===== src/rtl/logical_operand_sequencer_pkg.sv =====
// Shared constants for the operand sequencer stage.
// State encodings and default widths.
package logical_operand_sequencer_pkg;

  localparam int DEF_WIDTH = 4;
  localparam int DEF_CNT_W = 8;

  localparam logic [1:0] ST_LOAD = 2'd0;
  localparam logic [1:0] ST_EVAL = 2'd1;
  localparam logic [1:0] ST_HOLD = 2'd2;

endpackage


===== src/rtl/logical_operand_sequencer_if.sv =====
// Operand stream, operator link and result
// handshake bundle for the sequencer stage.
interface logical_operand_sequencer_if
  import logical_operand_sequencer_pkg::*;
#(
  parameter int WIDTH = DEF_WIDTH,
  parameter int CNT_W = DEF_CNT_W
);

  logic             flush;
  logic             in_valid;
  logic             in_ready;
  logic [WIDTH-1:0] in_data;
  logic [WIDTH-1:0] a;
  logic [WIDTH-1:0] b;
  logic [WIDTH-1:0] c;
  logic [WIDTH-1:0] d;
  logic             op_valid;
  logic             x;
  logic             y;
  logic             res_x;
  logic             res_y;
  logic             res_valid;
  logic             res_ack;
  logic [CNT_W-1:0] txn_count;

  modport slave (
    input  flush, in_valid, in_data,
    input  x, y, res_ack,
    output in_ready, a, b, c, d,
    output op_valid, res_x, res_y,
    output res_valid, txn_count
  );

  modport master (
    output flush, in_valid, in_data,
    output x, y, res_ack,
    input  in_ready, a, b, c, d,
    input  op_valid, res_x, res_y,
    input  res_valid, txn_count
  );

endinterface


===== src/rtl/logical_operand_sequencer.sv =====
// Serial-to-parallel operand loader feeding
// logical_operators, with registered results.
module logical_operand_sequencer
  import logical_operand_sequencer_pkg::*;
#(
  parameter int WIDTH = DEF_WIDTH,
  parameter int CNT_W = DEF_CNT_W
) (
  input logic                        clk,
  input logic                        rst,
  logical_operand_sequencer_if.slave io
);

  logic [1:0]       state_q, state_d;
  logic [1:0]       idx_q, idx_d;
  logic [WIDTH-1:0] opnd_q [4];
  logic [WIDTH-1:0] opnd_d [4];
  logic             res_x_q, res_x_d;
  logic             res_y_q, res_y_d;
  logic             rvld_q, rvld_d;
  logic [CNT_W-1:0] cnt_q, cnt_d;
  logic             is_load, is_eval, is_hold;
  logic             accept;

  assign is_load = (state_q == ST_LOAD);
  assign is_eval = (state_q == ST_EVAL);
  assign is_hold = (state_q == ST_HOLD);
  // flush beats a same-cycle operand
  assign accept  = is_load & io.in_valid
                 & ~io.flush;

  // next-state: load, evaluate, hold result
  always_comb begin
    state_d = state_q;
    idx_d   = idx_q;
    opnd_d  = opnd_q;
    res_x_d = res_x_q;
    res_y_d = res_y_q;
    rvld_d  = rvld_q;
    cnt_d   = cnt_q;
    unique case (1'b1)
      is_load: begin
        if (io.flush) begin
          idx_d = 2'd0;
        end else if (accept) begin
          opnd_d[idx_q] = io.in_data;
          idx_d = idx_q + 2'd1;
          if (idx_q == 2'd3)
            state_d = ST_EVAL;
        end
      end
      is_eval: begin
        res_x_d = io.x;
        res_y_d = io.y;
        rvld_d  = 1'b1;
        state_d = ST_HOLD;
      end
      is_hold: begin
        if (io.res_ack) begin
          rvld_d  = 1'b0;
          cnt_d   = cnt_q + 1'b1;
          state_d = ST_LOAD;
        end
      end
      default: begin
        idx_d   = 2'd0;
        state_d = ST_LOAD;
      end
    endcase
  end

  // state registers with synchronous reset
  always_ff @(posedge clk) begin
    if (rst) begin
      state_q <= ST_LOAD;
      idx_q   <= 2'd0;
      opnd_q  <= '{default: '0};
      res_x_q <= 1'b0;
      res_y_q <= 1'b0;
      rvld_q  <= 1'b0;
      cnt_q   <= '0;
    end else begin
      state_q <= state_d;
      idx_q   <= idx_d;
      opnd_q  <= opnd_d;
      res_x_q <= res_x_d;
      res_y_q <= res_y_d;
      rvld_q  <= rvld_d;
      cnt_q   <= cnt_d;
    end
  end

  assign io.in_ready  = is_load;
  assign io.op_valid  = is_eval;
  assign io.a         = opnd_q[0];
  assign io.b         = opnd_q[1];
  assign io.c         = opnd_q[2];
  assign io.d         = opnd_q[3];
  assign io.res_x     = res_x_q;
  assign io.res_y     = res_y_q;
  assign io.res_valid = rvld_q;
  assign io.txn_count = cnt_q;

endmodule


===== src/flat_wrapper.sv =====
// flat-port wrapper written by rule: the top's interface ports become plain ports
module logical_operand_sequencer_flat import logical_operand_sequencer_pkg::*;
#(
  parameter int WIDTH = DEF_WIDTH,
  parameter int CNT_W = DEF_CNT_W
)
  (clk, rst, io_flush, io_in_valid, io_in_data, io_x, io_y, io_res_ack, io_in_ready, io_a, io_b, io_c, io_d, io_op_valid, io_res_x, io_res_y, io_res_valid, io_txn_count);
  logical_operand_sequencer_if #(.WIDTH(WIDTH), .CNT_W(CNT_W)) io_i ();
  input logic clk;
  input logic rst;
  input wire logic [$bits(io_i.flush)-1:0] io_flush;
  input wire logic [$bits(io_i.in_valid)-1:0] io_in_valid;
  input wire logic [$bits(io_i.in_data)-1:0] io_in_data;
  input wire logic [$bits(io_i.x)-1:0] io_x;
  input wire logic [$bits(io_i.y)-1:0] io_y;
  input wire logic [$bits(io_i.res_ack)-1:0] io_res_ack;
  output wire logic [$bits(io_i.in_ready)-1:0] io_in_ready;
  output wire logic [$bits(io_i.a)-1:0] io_a;
  output wire logic [$bits(io_i.b)-1:0] io_b;
  output wire logic [$bits(io_i.c)-1:0] io_c;
  output wire logic [$bits(io_i.d)-1:0] io_d;
  output wire logic [$bits(io_i.op_valid)-1:0] io_op_valid;
  output wire logic [$bits(io_i.res_x)-1:0] io_res_x;
  output wire logic [$bits(io_i.res_y)-1:0] io_res_y;
  output wire logic [$bits(io_i.res_valid)-1:0] io_res_valid;
  output wire logic [$bits(io_i.txn_count)-1:0] io_txn_count;
  assign io_i.flush = io_flush;
  assign io_i.in_valid = io_in_valid;
  assign io_i.in_data = io_in_data;
  assign io_i.x = io_x;
  assign io_i.y = io_y;
  assign io_i.res_ack = io_res_ack;
  assign io_in_ready = io_i.in_ready;
  assign io_a = io_i.a;
  assign io_b = io_i.b;
  assign io_c = io_i.c;
  assign io_d = io_i.d;
  assign io_op_valid = io_i.op_valid;
  assign io_res_x = io_i.res_x;
  assign io_res_y = io_i.res_y;
  assign io_res_valid = io_i.res_valid;
  assign io_txn_count = io_i.txn_count;
  logical_operand_sequencer #(.WIDTH(WIDTH), .CNT_W(CNT_W)) u_core (.clk(clk), .rst(rst), .io(io_i));
endmodule

===== config.mk =====
export PLATFORM = ihp-sg13g2
export DESIGN_NAME = logical_operand_sequencer_flat
export DESIGN_NICKNAME = d
export VERILOG_FILES = /design/src/rtl/logical_operand_sequencer_pkg.sv /design/src/rtl/logical_operand_sequencer_if.sv /design/src/rtl/logical_operand_sequencer.sv /design/src/flat_wrapper.sv
export SDC_FILE = /design/constraint.sdc
export NUM_CORES = 1
export LEC_CHECK = 0
export ABC_AREA = 1
export BUFFER_PORTS_ARGS = -buffer_cell sg13g2_buf_2
export CORE_MARGIN = 22
export CORE_UTILIZATION = 33
export DETAILED_ROUTE_END_ITERATION = 10
export PLACE_DENSITY_LB_ADDON = 0.3
export SETUP_SLACK_MARGIN = 0.1
export SYNTH_ARGS = -nofsm -noshare
export SYNTH_HDL_FRONTEND = slang
export SYNTH_SLANG_ARGS = --single-unit

===== constraint.sdc =====
create_clock -name clk -period 0.9 [get_ports clk]
set_input_delay 0.045 -clock clk [delete_from_list [all_inputs] [get_ports clk]]
set_output_delay 0.045 -clock clk [all_outputs]
set_load 0.05 [all_outputs]

[Word-level counts from Yosys, hierarchy flattened]
Index checks and enable logic that the tools add are counted.
Storage, ports and cells
  flip-flop bits (word level): 31
  latch bits: 0
  bits in writable memories: 0
  ROM bits: 0
  input port bits: 11
  output and inout bits: 29
  logic and storage cells: 49
  memories: 0
Operators by class
  add/subtract/negate cells: 2
  multiply operators: 0
  div/mod/pow operators: 0
  $lt $le $gt $ge: 2
  equality and inequality tests: 8
  shifts and indexed selects: 0
  muxes and demuxes: 13
  bitwise operators: 5
  reductions and logical operators: 9
Operators with widths (count)
  bitwise mux 16 bit: 1
  two-way mux 2 bit: 6
  adder 8 x 1 -> 8 bit (second input constant): 1
  demux 4 bit (select 2 bit): 1
  inequality test 2 bit (second input constant): 4
  case mux 2 bit (3 select lines): 1
  AND reduction 2 bit: 3
  == test 2 bit (second input constant): 2
  two-way mux 4 bit: 1
  case mux 2 bit (2 select lines): 1
  AND reduction 4 bit: 1
  greater-or-equal comparator 3 bit (second input constant): 1
  less-than comparator 3 x 1 -> 1 bit (second input constant): 1
  inequality test 3 bit (second input constant): 1
  inverter 2 -> 3 bit: 1
  AND reduction 3 bit: 1
  adder 2 x 1 -> 2 bit (second input constant): 1
  bitwise AND 1 bit: 2
  == test 2 x 1 -> 1 bit (second input constant): 1
  zero test 2 bit: 1
  inverter 1 bit: 2
  case mux 1 bit (2 select lines): 1
  nonzero test 2 bit: 1
  OR reduction 2 bit: 1
  other kinds (2): 2

[Depth between registers and ports, before layout]
Gate-level depths: netlist (run 1).
  depth after elaboration: 6
  depth in mapped cells: 8
  gate-level depth less buffers: 8

[Worst setup path before layout (run 1)]
OpenSTA, ideal clock, no wires.
  kind: reg2reg
  start: register u_core.state_q[0]
  end: register u_core.opnd_q, in the netlist u_core.io.d[0]
  library setup time: 0.127 ns
  data arrival time: 0.925 ns
  required time: 0.773 ns
  slack: -0.151 ns
  stages on the path, launching flop included: 8
  path buffers: 0
  period minus slack after synthesis: 1.051 ns
  cells stage by stage: dfrbpq_1 nor2_2 nand2b_2 nor2_2 nand3_1 inv_2 nor2_1 nor3_2
Between the ends
  word-level cells in the longest chain between the ends: 4
Ends and longest elaborated chain
  start: declaration: line logical_operand_sequencer.sv:14  | logic [1:0] state_q, state_d;
  start signal: assignment: line logical_operand_sequencer.sv:83  | state_q <= state_d;
  zero test 2 bit (*): line logical_operand_sequencer.sv:25  | assign is_load = (state_q == ST_LOAD);
  named net io_in_ready: line flat_wrapper.sv:17  | output wire logic [$bits(io_i.in_ready)-1:0] io_in_ready;
  bitwise AND 1 bit: line logical_operand_sequencer.sv:29  | assign accept = is_load & io.in_valid
  bitwise AND 1 bit: line logical_operand_sequencer.sv:30  | & ~io.flush;
  AND reduction 3 bit (no source line) (*)
  end signal: assignment: line logical_operand_sequencer.sv:85  | opnd_q <= opnd_d;
  end: declaration: line logical_operand_sequencer.sv:16  | logic [WIDTH-1:0] opnd_q [4];
Mark *: on every way through the listed nets, which the timed path passes. The rest lies on a longest branch.
A chain may end at the register's enable or synchronous reset.

[Worst setup path in the final report (run 1)]
  start: register u_core.state_q[1]
  end: register u_core.cnt_q[2], in the netlist u_core.io.txn_count[2]
Between the ends
  word-level cells in the longest chain between the ends: 2
Ends and longest elaborated chain
  == test 2 bit: line logical_operand_sequencer.sv:27  | assign is_hold = (state_q == ST_HOLD);
  AND reduction 2 bit (no source line)
  end signal: assignment: line logical_operand_sequencer.sv:89  | cnt_q <= cnt_d;
  end: declaration: line logical_operand_sequencer.sv:21  | logic [CNT_W-1:0] cnt_q, cnt_d;
No other way between the ends.

==> results of run 1 <==
-- metrics by stage --
stage                     hold WS [ps]  worst slack, ps
final                             33.2            -36.4
after global routing              26.1            -99.1
after CTS                         4.60            -18.1
after detailed placement           216             3.66
after global placement             212             33.0
after floorplan                    144             -140
-- worst paths after layout --
kind / slack, ps / from / cells after the start / to
max reg2reg: -40 / u_core.state_q[1] / 8 / u_core.io.txn_count[2]
max: -40 / u_core.state_q[1] / 8 / u_core.io.txn_count[2]
min reg2reg: 310 / u_core.io.d[1] / 2 / u_core.io.d[1]
min: 30 / io_in_data[1] / 3 / u_core.io.b[1]
-- sequential cells by signal, indices dropped and copies added, names as in the netlist --
| name | count |
|---|---|
| u_core.idx_q | 2 |
| u_core.io.a | 4 |
| u_core.io.b | 4 |
| u_core.io.c | 4 |
| u_core.io.d | 4 |
| u_core.io.res_valid | 1 |
| u_core.io.res_x | 1 |
| u_core.io.res_y | 1 |
| u_core.io.txn_count | 8 |
| u_core.state_q | 2 |
-- cell usage in the layout, fill, tap and decap left out, types with 6 or more instances in the layout --
cell,instances
buf_2,44
nand2_2,10
dfrbpq_1,25
nor2_2,21
a21oi_1,11
o21ai_1,10
tiehi,31
nor2_1,13
buf_1,34
dfrbpq_2,6
inv_1,16
nor3_2,14
buf_4,10
-- worst max-delay path, delay by kind of cell, from the launching register on --
| family | cells | cell delay [ps] |
|---|---|---|
| DFF | 1 | 200 |
| and+or+nand+nor | 4 | 280 |
| buffers and inverters | 4 | 320 |
-- cell type report --
class | instances | share of cell area
multi-input combinational | 101 | 0.271
inverter | 22 | 0.0388
tie | 31 | 0.0567
sequential | 31 | 0.385
timing repair buffer | 82 | 0.205
clock inverter | 1 | 0.00137
clock buffer | 14 | 0.0420
-- metal layers --
metal,wire (µm),up-vias
Metal1,-,745
Metal2,3390,571
Metal3,2410,18
Metal4,121,0
Metal5,0,-
-- repair_timing --
item,in CTS,in global routing
endpoints found under the setup margin,27,30
pin swaps,21,16
cloned,0,0
hold buffers,2,1
resized for setup,43,18
setup buffers,19,10
endpoints found under the hold margin,2,1
-- power by group through the flow --
stage                     sequential [µW]  clock [µW]  combinational [µW]
after floorplan                      1960           0                67.1
after global placement               1930           0                 160
after detailed placement             1930           0                 161
after CTS                            1910         804                 187
after global routing                 1910         871                 220
final                                1910         779                 200
-- cell families (layout without fill, tap and decap cells) --
family,Yosys count,in the layout
other,1,31
flip-flops,31,31
AO/OA/AOI/OAI,23,23
AND/OR/NAND/NOR,77,77
buffers and inverters,25,119
XOR/XNOR,1,1
==> results by group, run 1 <==
Yosys
  • Synth top cells by count: dfrbpq_1, nor2_1, inv_1
  • Largest area contributor in the netlist: dfrbpq_1
  • Top cells by area, synth: dfrbpq_1, nor2_1, nor3_1
  • Sequential element share of the synthesized area: 0.593
  • Simple-Gate Fraction of Synth Area: 0.261
  • Top-area cell type share of the netlist area: 0.593
  • Mapped Area: 0.00256 mm²
  • XOR/XNOR Fraction of Synth Area: 0.00567
  • Mean post-synth cell area: 16.2 µm²
  • Cells after synthesis: 158
  • Compound-cell area share of the yosys netlist: 0.0814
  • Mux cell area share after synthesis: 0
  • Number of synthesized register bits: 31
  • Top_reg_cell synth: dfrbpq_1
  • Yosys Warn Count: 1
  • Largest family of logic cells by synthesized area: simple AND/OR/NAND/NOR gates
  • Most frequent cell after synthesis: dfrbpq_1
  • Post-synthesis cell type count: 18

Global route
  • Global-route usage over all layers: 0.0475
  • Most Crowded Layer GR: Metal2
  • Metal2 Use GR: 0.124
  • Metal4 Use GR: 0
  • Number of global-route vias before repair: 1377
  • Global routing usage on Metal3: 0.0724
  • First-pass GRT wire length: 8860 µm
  • Antenna violations before repair: 0
  • Congestion Overflow GR: 0
  • Pin count of the biggest net entering global routing: 9

Power and ir drop
  • Logic pwr share: 0.069
  • Clock Power Share: 0.270
  • Sw power: 492 µW
  • Power per cell area: 728 mW/mm²
  • Maximum vdd ir drop: 0.00822 V
  • Power Total: 2890 µW
  • P_int: 2400 µW
  • Seq pwr share: 0.661
  • Switch share: 0.170
  • P_leak: 0.249 µW

Layout
  • Finished Layout Cells: 282
  • Area Growth Syn to Fin: 55.0%
  • Share of post-route cells with drive strength above 1: 0.436
  • Reg area: 0.00153 mm²
  • Multi-input gate area: 0.00108 mm²
  • Fill cells: 463
  • Design area: 0.00397 mm²
  • Core Util, Final: 0.520
  • Number of diodes: 0
  • Layout net count: 289

Critical path
  • Crit Path Class: reg -> reg
  • Critical Path Start Type: register
  • Slowest cell on the critical path: dfrbpq_2
  • Endpoint class of the critical path: register
  • Worst endpoint data arrival time: 1040 ps
  • Worst-path cell chain: buf_2 > nand2_2 > nor2_2 > buf_2 > inv_4 > nor3_2 > buf_1 > nor3_2
  • CP Data Required Time: 1000 ps
  • Critical Path Max Stage Delay: 200 ps
  • Critical Path Fanout Max: 4

Run status
  • Violated checks: setup timing
  • Status: complete, but fails checks

Die
  • Die Y: 132 µm
  • Num tapcells: 0
  • Row cnt: 23
  • Floorplan die width: 132 µm
  • Core ar.: 0.00764 mm²
  • # IOs: 40
  • Die area: 0.0175 mm²
  • Starting density of the core: 0.335

Clock tree
  • Clock transition at the registers of the reported paths: 40 ps
  • H-tree Lvls: 3
  • Root Buffer: buf_4
  • Max Root-Sink Buffers: 2
  • Clk sinks: 31
  • Inserted Clock Buffers: 9
  • CTS tree: done
  • Worst-Skew Late Latency: 220 ps

Place
  • Dpl cell area: 0.00324 mm²
  • Port Buf Inserts: 39
  • Detailed placement HPWL: 4110 µm
  • Global placer's final weighted congestion: 0.507
  • Placed instance count: 235

STA
  • Total count of hold-check failures in the final report: 0
  • Pins Over Slew Limit: 0
  • RSZ-0062 raised after global routing: true
  • Final worst setup slack: -36.4 ps
  • Slew headroom: 0.917
  • F_max: 1.07 GHz
  • Tightest Pin Transition: 208 ps
  • Setup tns final: -83.7 ps
  • Period Utilization, post-route: 1.04
  • Pins over their fanout limit: 0
  • Tmin final: 936 ps
  • Final setup viols: 6
  • Clock Skew: 4.80 ps

Drt
  • Total number of vias: 1334
  • Vias per cell: 4.73
  • Routed WL: 5920 µm
  • Routed WL per cell: 21.0 µm
  • DR DRC count: 0
  • Routed Antenna Nets: 0
  • DRT iter0 DRCs: 47
  • DR pass1 iterations: 4

Worst hold path
  • Worst Hold Class: in -> reg

Flow run
  • Max-Cap Viols: 0
Note: power is estimated with default switching activity, not from simulation.
==> run 2: changes to the inputs <==
Settings changed: RECOVER_POWER from default to 100.
Clock period 0.9 ns to 0.8 ns, I/O delays scaled along.
==> results by group, run 2 (synthesis results as in run 1) <==
Run status
  • Status: complete, but fails checks
  • Violated checks: setup timing

Critical path
  • CP startpoint: u_core.state_q[0]
  • R2r setup slk: -80 ps
  • Endpoint class of the critical path: register
  • Worst endpoint data arrival time: 990 ps
  • CP Data Required Time: 910 ps
  • RR Endpoint: u_core.io.txn_count[7]
  • Setup crit end: u_core.io.txn_count[7]
  • Crit Path Class: reg -> reg
  • R2R cell count: 7
  • Critical Path Start Type: register
  • FF-to-FF Start: u_core.state_q[0]
  • Critical Path Fanout Max: 4

Layout
  • Share of post-route cells with drive strength above 1: 0.333
  • Most frequent cells in the layout: buf_1, tiehi, dfrbpq_1, buf_2
  • Most common cell after layout, fill and taps aside: buf_1
  • Number of diodes: 0
  • Max FFs per register: 8
  • Fill cells: 479
  • Layout net count: 288
  • Area Growth Syn to Fin: 53.5%

STA
  • Slew headroom: 0.907
  • Pins Over Slew Limit: 0
  • Tightest Pin Transition: 234 ps
  • Clock Skew: 5.95 ps
  • Final worst setup slack: -80.6 ps
  • Period Utilization, post-route: 1.10
  • Pins over their fanout limit: 0
  • RSZ-0062 raised after global routing: true
  • Total count of hold-check failures in the final report: 0
  • F_max: 1.14 GHz
  • Setup tns final: -1520 ps
  • Final setup viols: 32
  • Tmin final: 881 ps

Clock tree
  • Root Buffer: buf_4
  • Clock transition at the registers of the reported paths: 40 ps
  • Inserted Clock Buffers: 9
  • Max Root-Sink Buffers: 2
  • CTS tree: done
  • Worst-Skew Late Latency: 220 ps
  • Clk sinks: 31
  • H-tree Lvls: 3

Drt
  • DR DRC count: 0
  • Uppermost layer routed: Metal4
  • Routed Antenna Nets: 0
  • Routed WL per cell: 19.2 µm
  • DR WL Metal4: 26 µm
  • Vias per cell: 4.47
  • Wl on Metal2: 3160 µm
  • Metal3 wire length: 2220 µm
  • Routed WL: 5410 µm
  • DR pass1 iterations: 4
  • Total number of vias: 1261
  • DRT iter0 DRCs: 31

Global route
  • Global-route usage over all layers: 0.0449
  • Pin count of the biggest net entering global routing: 9
  • Antenna violations before repair: 0
  • Number of global-route vias before repair: 1365
  • First-pass GRT wire length: 8410 µm
  • Congestion Overflow GR: 0

Die
  • Row cnt: 23
  • Floorplan die width: 132 µm
  • Die area: 0.0175 mm²
  • Starting density of the core: 0.335
  • Core ar.: 0.00764 mm²
  • Die Y: 132 µm
  • # IOs: 40
  • Num tapcells: 0

Flow run
  • Max-Cap Viols: 0

Place
  • Port Buf Inserts: 39
  • Pre-CTS WS: -99.7 ps
  • Detailed placement HPWL: 4070 µm
  • Global placer's final weighted congestion: 0.503

Power and ir drop
  • Maximum vdd ir drop: 0.00916 V
  • Power Total: 3240 µW
  • Power per cell area: 823 mW/mm²
  • P_leak: 0.247 µW

Worst hold path
  • Worst Hold Class: in -> reg
[run 2: changes by cell type in the layout (fill, tap and decap cells not counted), moves of 2 or more]
cell / delta
nor3_1: +3
nor3_2: -3
buf_1: +18
nor2_2: -4
buf_2: -23
nand2_1: +3
nand2_2: -3
inv_2: +2
nor2_1: +4
buf_8: +4
[run 2: worst max-delay path, stage by stage (launching register included)]
cell	delay [ps]
dfrbpq_2	190
buf_4	80
buf_8	70
nor2_2	100
nand2_2	80
nor2b_2	90
nand3_1	80
nor2b_1	80
[run 2: stage by stage]
stage                     utilization  instance area, µm²  hold WS [ps]  instances
after global routing            0.515                3930          5.93        282
after global placement          0.440                3360           205        248
after CTS                       0.506                3870          5.07        278
after floorplan                     -                2820           139        188
final                           0.515                3930          17.9        282
after detailed placement        0.440                3360           209        248
[run 2: report_power, final]
part	switching, µW	internal (µW)	total [µW]
Sequential	11.6	2130	2150
Clock	387	498	886
Combinational	136	67.7	204
Total	535	2700	3240
[run 2: layer usage]
layer   vias to the layer above  track usage
Metal1                      744            -
Metal2                      513        0.119
Metal3                        4       0.0672
Metal4                        0            0
Metal5                        -            0
[run 2: layout make-up]
| type | instances | area (µm²) | area share |
|---|---|---|---|
| Multi-Input combinational cell | 101 | 1020 | 0.260 |
| Inverter | 22 | 140 | 0.0355 |
| Clock buffer | 15 | 174 | 0.0443 |
| Tie cell | 31 | 225 | 0.0572 |
| Timing Repair Buffer | 81 | 836 | 0.213 |
| Sequential cell | 31 | 1530 | 0.389 |
| Clock inverter | 1 | 5.44 | 0.00138 |
[run 2: how the worst min path moves through the flow]
| stage | depth (start not counted) | end | start |
|---|---|---|---|
| 6_report | 3 | u_core.io.a[3] | io_in_data[3] |
| 5_1_grt | 3 | u_core.io.a[3] | io_in_data[3] |
| 4_1_cts | 3 | u_core.io.a[3] | io_in_data[3] |
| 3_5_place_dp | 3 | u_core.io.res_x | io_x |
| 3_3_place_gp | 3 | u_core.io.res_x | io_x |
| 2_1_floorplan | 2 | u_core.io.res_x | io_x |
[run 2: repair_timing]
action / in CTS / in global routing
endpoints found under the hold margin: 5 / 0
setup buffers: 11 / 4
pin swaps: 10 / 7
hold buffers: 3 / 0
resized for setup: 32 / 22
setup endpoints to repair: 35 / 39
==> run 3: changes to the inputs <==
Settings changed: BUFFER_PORTS_ARGS -buffer_cell sg13g2_buf_2 to -buffer_cell sg13g2_buf_4.
==> results by group, run 3 (synthesis results as in run 1) <==
Layout
  • Fill cells: 463
  • Number of diodes: 0
  • Share of post-route cells with drive strength above 1: 0.304
  • Layout net count: 295
  • Multi-input gate area: 1000 µm²
  • Most frequent cells in the layout: buf_1, tiehi, dfrbpq_1, buf_4, nor2_1
  • Area Growth Syn to Fin: 56.9%
  • Most common cell after layout, fill and taps aside: buf_1
  • Max FFs per register: 8
  • Reg area: 0.00153 mm²
  • Finished Layout Cells: 289

Critical path
  • Slowest cell on the critical path: dfrbpq_2
  • Crit Path Class: reg -> reg
  • Critical Path Start Type: register
  • Critical Path Max Stage Delay: 190 ps
  • Worst-path cell chain: nor2_2 > nand2b_2 > buf_2 > nor2_2 > nand3_1 > buf_2 > nor2_1 > nor3_1
  • R2r setup slk: -140 ps
  • Worst endpoint data arrival time: 1040 ps
  • Endpoint class of the critical path: register
  • Critical Path Fanout Max: 4
  • Top delay family on crit path: simple AND/OR/NAND/NOR gates
  • CP Data Required Time: 890 ps
  • WP buf/inv: 2

Drt
  • DR pass1 iterations: 4
  • Total number of vias: 1364
  • Routed WL per cell: 20.2 µm
  • DR DRC count: 0
  • Routed Antenna Nets: 0
  • Vias per cell: 4.72
  • Routed WL: 5830 µm
  • DRT iter0 DRCs: 76

STA
  • F_max: 1.06 GHz
  • Final worst setup slack: -144 ps
  • Pins Over Slew Limit: 0
  • Clock Skew: 2.62 ps
  • Final setup viols: 31
  • Total count of hold-check failures in the final report: 0
  • Tightest Pin Transition: 231 ps
  • Hold WS: 9.04 ps
  • Tmin final: 944 ps
  • Setup tns final: -2910 ps
  • Pins over their fanout limit: 0
  • Slew headroom: 0.908
  • Period Utilization, post-route: 1.18
  • RSZ-0062 raised after global routing: true

Global route
  • Antenna violations before repair: 0
  • Pin count of the biggest net entering global routing: 9
  • Congestion Overflow GR: 0
  • Global-route usage over all layers: 0.0478
  • Number of global-route vias before repair: 1419
  • First-pass GRT wire length: 9000 µm

Clock tree
  • Clock transition at the registers of the reported paths: 40 ps
  • Worst-Skew Late Latency: 220 ps
  • H-tree Lvls: 3
  • Max Root-Sink Buffers: 2
  • Root Buffer: buf_4
  • Clk sinks: 31
  • CTS tree: done
  • Inserted Clock Buffers: 9

Die
  • Num tapcells: 0
  • Die area: 0.0175 mm²
  • Floorplan die width: 132 µm
  • Row cnt: 23
  • # IOs: 40
  • Die Y: 132 µm
  • Core ar.: 0.00764 mm²
  • Starting density of the core: 0.335

Place
  • Port Buf Inserts: 39
  • Pre-CTS WS: -114 ps
  • Detailed placement HPWL: 4300 µm
  • Placed instance count: 250
  • Global placer's final weighted congestion: 0.504

Run status
  • Status: complete, but fails checks
  • Violated checks: setup timing

Power and ir drop
  • Power per cell area: 813 mW/mm²
  • Power Total: 3270 µW
  • Maximum vdd ir drop: 0.00431 V
  • P_leak: 0.245 µW

Flow run
  • Max-Cap Viols: 0

Worst hold path
  • Worst Hold Class: in -> reg
## run 3: repair_timing
| action | CTS | global route |
|---|---|---|
| gates cloned | 0 | 0 |
| setup buffers | 10 | 9 |
| endpoints found under the hold margin | 4 | 1 |
| setup endpoints to repair | 32 | 36 |
| pin swaps | 13 | 10 |
| hold buffers | 3 | 1 |
| resized for setup | 15 | 24 |
## run 3: worst paths after layout
path	start	to	cells after the start
min	io_in_data[0]	u_core.io.a[0]	3
max reg2reg	u_core.state_q[0]	u_core.io.a[1]	8
max	u_core.state_q[0]	u_core.io.a[1]	8
min reg2reg	u_core.io.d[0]	u_core.io.d[0]	2
## run 3: area by class of cell
class | count | area share
flip-flops and latches | 31 | 0.381
multi-input cells | 101 | 0.249
repair buffers | 88 | 0.233
tie cells | 31 | 0.0560
clock buffers | 15 | 0.0433
inverters | 22 | 0.0366
clock inverters | 1 | 0.00135
## run 3: metal layers
metal | up-vias | wire (µm) | global-route usage
Metal1 | 758 | - | -
Metal2 | 585 | 3330 | 0.124
Metal3 | 21 | 2410 | 0.0738
Metal4 | 0 | 95 | 0
Metal5 | - | 0 | 0
## run 3: report_power, final
| part | switching, µW | total (µW) | internal, µW |
|---|---|---|---|
| registers | 12.2 | 2150 | 2130 |
| clock network | 396 | 895 | 499 |
| logic | 142 | 227 | 84.7 |
## run 3: through the flow
step	util	instance area [µm²]
after floorplan	-	2820
after global placement	0.472	3600
after detailed placement	0.472	3600
after CTS	0.525	4010
after global routing	0.526	4020
final	0.526	4020
## run 3: worst register-to-register path, stage by stage (launching register included)
cell	delay, ps
dfrbpq_2	190
nor2_2	80
nand2b_2	70
buf_2	90
nor2_2	50
nand3_1	110
buf_2	130
nor2_1	60
nor3_1	50
